--- src/rtl/mmio_uart_tx.sv ---
// Memory-mapped UART transmitter: stores to TXDATA are queued in a small FIFO and sent 8N1 on tx.
// Define UART_PARITY_EN to insert an even-parity bit between the data bits and the stop bit.
module mmio_uart_tx #(
    parameter int unsigned CLKS_PER_BIT = 16,
    parameter int unsigned FIFO_DEPTH   = 8,
    parameter logic [31:0] BASE_ADDR    = 32'h0000_1000
) (
    input  logic        clk,
    input  logic        reset,
    input  logic        we,
    input  logic [31:0] a,
    input  logic [31:0] wd,
    output logic [31:0] rd,
    output logic        tx
);

    localparam int unsigned PW = (FIFO_DEPTH > 1) ? $clog2(FIFO_DEPTH) : 1;
    localparam int unsigned CW = PW + 1;
    localparam logic [15:0] BAUD_LAST = 16'(CLKS_PER_BIT - 1);

`ifdef UART_PARITY_EN
    localparam logic PARITY_FLAG = 1'b1;
    typedef enum logic [2:0] {
        IDLE   = 3'd0,
        START  = 3'd1,
        DATA   = 3'd2,
        STOP   = 3'd3,
        PARITY = 3'd4
    } state_t;
`else
    localparam logic PARITY_FLAG = 1'b0;
    typedef enum logic [2:0] {
        IDLE  = 3'd0,
        START = 3'd1,
        DATA  = 3'd2,
        STOP  = 3'd3
    } state_t;
`endif

    state_t        stateQ, stateD;
    logic [15:0]   baudCntQ, baudCntD;
    logic [2:0]    bitIdxQ, bitIdxD;
    logic [7:0]    shQ, shD;
    logic          txQ, txD;
    logic          overflowQ, overflowD;
    logic [PW-1:0] wrPtrQ, rdPtrQ;
    logic [CW-1:0] countQ, countD;
    logic [7:0]    mem [FIFO_DEPTH];
`ifdef UART_PARITY_EN
    logic          parityQ, parityD;
`endif

    logic hit, full, empty, busy, pushReq, doPush, pop, bitDone, clearOvf;
    logic unusedBits;

    assign hit        = (a[31:3] == BASE_ADDR[31:3]);
    assign full       = (countQ == CW'(FIFO_DEPTH));
    assign empty      = (countQ == '0);
    assign busy       = (stateQ != IDLE);
    assign pushReq    = we & hit & ~a[2];
    assign doPush     = pushReq & ~full;
    assign clearOvf   = we & hit & a[2] & wd[3];
    assign bitDone    = (baudCntQ == BAUD_LAST);
    assign unusedBits = ^{a[1:0], wd[31:8]};
    assign tx         = txQ;

    always_comb begin
        rd = '0;
        if (hit && a[2]) begin
            rd = {16'h0000, 8'(countQ), 3'b000, PARITY_FLAG, overflowQ, busy, empty, full};
        end
    end

    // A push that meets a full FIFO is lost even if the transmitter pops on the same edge.
    always_comb begin
        overflowD = overflowQ;
        if (pushReq && full) begin
            overflowD = 1'b1;
        end else if (clearOvf) begin
            overflowD = 1'b0;
        end
        countD = countQ;
        case ({doPush, pop})
            2'b10:   countD = countQ + CW'(1);
            2'b01:   countD = countQ - CW'(1);
            default: countD = countQ;
        endcase
    end

    always_comb begin
        stateD   = stateQ;
        baudCntD = baudCntQ;
        bitIdxD  = bitIdxQ;
        shD      = shQ;
        pop      = 1'b0;
`ifdef UART_PARITY_EN
        parityD  = parityQ;
`endif
        case (stateQ)
            IDLE: begin
                if (!empty) begin
                    pop      = 1'b1;
                    shD      = mem[rdPtrQ];
                    baudCntD = '0;
                    stateD   = START;
`ifdef UART_PARITY_EN
                    parityD  = ^mem[rdPtrQ];
`endif
                end
            end
            START: begin
                baudCntD = baudCntQ + 16'd1;
                if (bitDone) begin
                    baudCntD = '0;
                    bitIdxD  = '0;
                    stateD   = DATA;
                end
            end
            DATA: begin
                baudCntD = baudCntQ + 16'd1;
                if (bitDone) begin
                    baudCntD = '0;
                    shD      = {1'b0, shQ[7:1]};
                    if (bitIdxQ == 3'd7) begin
`ifdef UART_PARITY_EN
                        stateD = PARITY;
`else
                        stateD = STOP;
`endif
                    end else begin
                        bitIdxD = bitIdxQ + 3'd1;
                    end
                end
            end
`ifdef UART_PARITY_EN
            PARITY: begin
                baudCntD = baudCntQ + 16'd1;
                if (bitDone) begin
                    baudCntD = '0;
                    stateD   = STOP;
                end
            end
`endif
            STOP: begin
                baudCntD = baudCntQ + 16'd1;
                if (bitDone) begin
                    baudCntD = '0;
                    stateD   = IDLE;
                end
            end
            default: stateD = IDLE;
        endcase

        // The line level is decided from the next state so tx comes straight off a flop.
        case (stateD)
            START:   txD = 1'b0;
            DATA:    txD = shD[0];
`ifdef UART_PARITY_EN
            PARITY:  txD = parityD;
`endif
            default: txD = 1'b1;
        endcase
    end

    always_ff @(posedge clk or negedge reset) begin
        if (!reset) begin
            stateQ    <= IDLE;
            baudCntQ  <= '0;
            bitIdxQ   <= '0;
            shQ       <= '0;
            txQ       <= 1'b1;
            overflowQ <= 1'b0;
            wrPtrQ    <= '0;
            rdPtrQ    <= '0;
            countQ    <= '0;
`ifdef UART_PARITY_EN
            parityQ   <= 1'b0;
`endif
        end else begin
            stateQ    <= stateD;
            baudCntQ  <= baudCntD;
            bitIdxQ   <= bitIdxD;
            shQ       <= shD;
            txQ       <= txD;
            overflowQ <= overflowD;
            countQ    <= countD;
            if (doPush) begin
                wrPtrQ <= wrPtrQ + PW'(1);
            end
            if (pop) begin
                rdPtrQ <= rdPtrQ + PW'(1);
            end
`ifdef UART_PARITY_EN
            parityQ   <= parityD;
`endif
        end
    end

    always_ff @(posedge clk) begin
        if (doPush) begin
            mem[wrPtrQ] <= wd[7:0];
        end
    end

endmodule
--- config.mk ---
export PLATFORM = asap7
export DESIGN_NAME = mmio_uart_tx
export DESIGN_NICKNAME = d
export VERILOG_FILES = /design/src/rtl/mmio_uart_tx.sv
export SDC_FILE = /design/constraint.sdc
export NUM_CORES = 1
export LEC_CHECK = 0
export ABC_AREA = 1
export BUFFER_PORTS_ARGS = -buffer_cell BUFx4_ASAP7_75t_R
export CAP_MARGIN = 20
export CELL_PAD_IN_SITES_DETAIL_PLACEMENT = 2
export CELL_PAD_IN_SITES_GLOBAL_PLACEMENT = 2
export CORE_ASPECT_RATIO = 1.75
export CORE_UTILIZATION = 30
export CORNER = WC
export CTS_CLUSTER_SIZE = 12
export DETAILED_ROUTE_END_ITERATION = 12
export GPL_ROUTABILITY_DRIVEN = 1
export PLACE_DENSITY_LB_ADDON = 0.1
export SLEW_MARGIN = 20
export SYNTH_ARGS = -nofsm -noshare
export SYNTH_HDL_FRONTEND = slang
export SYNTH_SLANG_ARGS = --single-unit
--- constraint.sdc ---
# times in ps, capacitances in fF
create_clock -name clk -period 860 [get_ports clk]
set_input_delay 129 -clock clk [delete_from_list [all_inputs] [get_ports clk]]
set_output_delay 129 -clock clk [all_outputs]
set_load 1 [all_outputs]
==> metrics.yaml <==
power_and_ir_drop:
  p_clk_frac: 0.442
  p_comb_frac: 0.070
  p_leak_uw: 1.31
  vdd_drop_max_v: 0.00114
  power_uw: 193
  power_density_nw_per_um2: 1810
  p_sw_uw: 52.1
  internal_power_uw: 139
  switching_share: 0.270
  seqPwrFrac: 0.488
critical_path:
  r2r_slack_ps: 260
  critical-path-top-delay-family: "simple AND/OR/NAND/NOR gates"
  cp_max_fo: 12
  reg2regPathDepth: 10
  slowest_stage: "DFFASRHQNx1"
  cp_num_buf_inv: 2
  criticalPathCategory: "register to register"
  path_cells: "INVx1 > OR4x1 > AND2x2 > OAI21x1 > INVx1 > FAx1 > XOR2x2 > NOR2x1 > AOI21x1 > NAND2x1"
  r2r_start: "countQ[3]$_DFFE_PN0P_"
  critPathCapture: "countQ[2]$_DFFE_PN0P_"
  startpoint: "countQ[3]$_DFFE_PN0P_"
  required_ps: 917
  cp_common_cell: "INVx1"
  slowest_delay_ps: 117
  worstReg2RegEnd: "countQ[2]$_DFFE_PN0P_"
  start_kind: "register"
  endpoint_kind: "register"
  crit_cells: 10
  worstPathArrival_ps: 657
detailed_routing:
  post_drt_wl_per_cell_microns: 2.23
  ant_nets: 0
  viasPerCell: 6.25
  vias: 6272
  drt_first_pass_iters: 4
  drcViolationCount: 0
  drt_iter0_drc: 108
  wirelength_microns: 2240
final_layout:
  nNetsFinal: 894
  finish.utilization: 0.342
  regArea_sq_um: 34.2
  drive_gt1_frac: 0.176
  antenna_cells: 0
  n_fill_cell: 1821
  syn2layout_area_growth_pct: 12.4
  layout.cells.non_filler: 1003
  multi_input_area_sq_um: 50.0
hold_path:
  hp-class: "primary input to asynchronous set/reset pin"
yosys:
  yosysMostFrequentCell: "OAI21x1"
  ys.flop_type: "DFFHQNx1"
  synth_area_leader_cell: "DFFHQNx1"
  ys_types: 38
  synthArstFlopShare: 0.390
  synth_common_cells: "OAI21x1, INVx1, NAND2x1"
  synth_top_area_frac: 0.197
  ys_seq_area_frac: 0.361
  ys_warn_count: 1
  ys_ff_latch: 105
  synthCells: 754
  syn_area_per_cell_sq_um: 0.126
  synth.area.top_cells: "DFFHQNx1, OAI21x1, DFFASRHQNx1"
  synth_area_sq_um: 94.7
die:
  io_pins: 100
  num_rows: 86
  dieWidth_microns: 15.4
  die_y_microns: 25.5
  core_area_sq_um: 311
  die_area_sq_um: 394
  start_util: 0.305
job:
  drv_cap: 0
sta:
  slew_headroom: 0.246
  hold_viol_final: 0
  setup_tns_ps: 0
  finalClockSkew_ps: 5.69
  final_max_slew_viol_count: 0
  fin_crit_sh: 0.698
  period_minus_slack_ps: 600
  rsz0062_at_grt: "no"
  worstMarginPinSlew_ps: 241
  setup_viol: 0
  fmax_mhz: 1670
global_route:
  grt_pass1_vias: 6559
  grt_overflow: 0
  grt_max_degree: 42
  grt_util_all_layers: 0.0722
  grt_first_pass_wirelength_microns: 3520
placed_design:
  gp_congestion: 0.543
  portBuffers: 49
  placed_cells: 985
  dp_hpwl_microns: 1740
cts:
  insertion_delay_ps: 84
  clockBufferDepth: 2
  clk_pin_slew_worst_paths_ps: 30
  cts_tree: "built"
  cts_htree_levels: 3
  cts_hold_buf: 0
  cts_resized: 0
  cts_made_buffers: 9
  post-cts-setup-buffer-count: 0
  clock_sinks: 105
  clk_root_buffer_cell: "BUFx8"
status:
  outcome: "completed"
## area by class of cell
cell class | count | area share
flip-flops and latches | 105 | 0.321
tie cells | 65 | 0.0267
multi-input cells | 463 | 0.469
repair buffers | 55 | 0.0542
well taps | 172 | 0.0471
clock inverters | 5 | 0.00890
inverters | 127 | 0.0530
clock buffers | 11 | 0.0196
## stage by stage
step / area, sq um / hold WS [ps] / setup slack, ps
6_report: 106 / 76.6 / 260
5_1_grt: 106 / 75.6 / 226
4_1_cts: 106 / 74.7 / 244
3_5_place_dp: 103 / 82.4 / 210
3_3_place_gp: 103 / 81.7 / 221
2_1_floorplan: 97.5 / 78.3 / 317
## power by group through the flow
stage          registers [uW]  logic [uW]  clock network (uW)
2_1_floorplan            97.5        8.17                   0
3_3_place_gp             97.5        13.4                   0
3_5_place_dp             97.5        13.6                   0
4_1_cts                  94.1        13.6                87.4
5_1_grt                  94.0        14.5                90.8
6_report                 94.1        13.5                85.3
## logic make-up (layout without fill, tap and decap cells)
logic type      after synthesis  in the layout  share of synthesized area
flops                       105            105                      0.361
xor+xnor                      9              9                     0.0152
buf+inv                     184            198                      0.110
simple gates                228            228                      0.237
compound gates              225            225                      0.273
other cells                   2             65                   0.000924
fa+ha+maj                     1              1                    0.00216
## registers in the layout, summed over array words and instances, names as in the netlist
signal and count:
mem 64, baudCntQ 16, shQ 8, countQ 4
bitIdxQ 3, rdPtrQ 3, wrPtrQ 3, stateQ 2
overflowQ 1, tx 1
## cell usage in the layout, fill, tap and decap left out, drive strengths merged
| cell type | count |
|---|---|
| OAI22 | 3 |
| AND4 | 14 |
| AOI221 | 3 |
| OR4 | 6 |
| OA21 | 18 |
| TIEHI | 41 |
| INV | 130 |
| NAND2 | 82 |
| TIELO | 24 |
| FA | 1 |
| OA22 | 6 |
| DFFASRHQN | 41 |
| NAND3 | 11 |
| AND5 | 1 |
| NOR2 | 69 |
| BUF | 66 |
| AND3 | 14 |
| NOR3 | 5 |
| OR3 | 4 |
| AO21 | 30 |
| AO221 | 8 |
| DFFHQN | 64 |
| XOR2 | 9 |
| OR2 | 2 |
| OAI21 | 143 |
| CKINVDC | 2 |
| AOI21 | 8 |
| AND2 | 20 |
| AO32 | 6 |
## worst min-delay path by stage
stage	startpoint	end	slack (ps)	depth (start not counted)
final	reset	baudCntQ[3]$_DFFE_PN0P_	77	1
after global routing	reset	baudCntQ[3]$_DFFE_PN0P_	76	1
after CTS	reset	baudCntQ[3]$_DFFE_PN0P_	75	1
after detailed placement	shQ[6]$_DFFE_PN0P_	shQ[6]$_DFFE_PN0P_	82	1
after global placement	shQ[3]$_DFFE_PN0P_	shQ[3]$_DFFE_PN0P_	82	1
after floorplan	shQ[1]$_DFFE_PN0P_	shQ[1]$_DFFE_PN0P_	78	1
## layer usage
metal / track usage / wire [microns] / vias to the layer above / part of all wire
M6: 0 / 0 / 0 / 0
M5: 0.0177 / 45 / 0 / 0.020
M7: 0 / 0 / - / 0
M4: 0.0222 / 104 / 37 / 0.046
M2: 0.135 / 806 / 3567 / 0.36
M3: 0.171 / 1280 / 168 / 0.57
M1: - / - / 2500 / -
(Power assumes the default switching activity.)
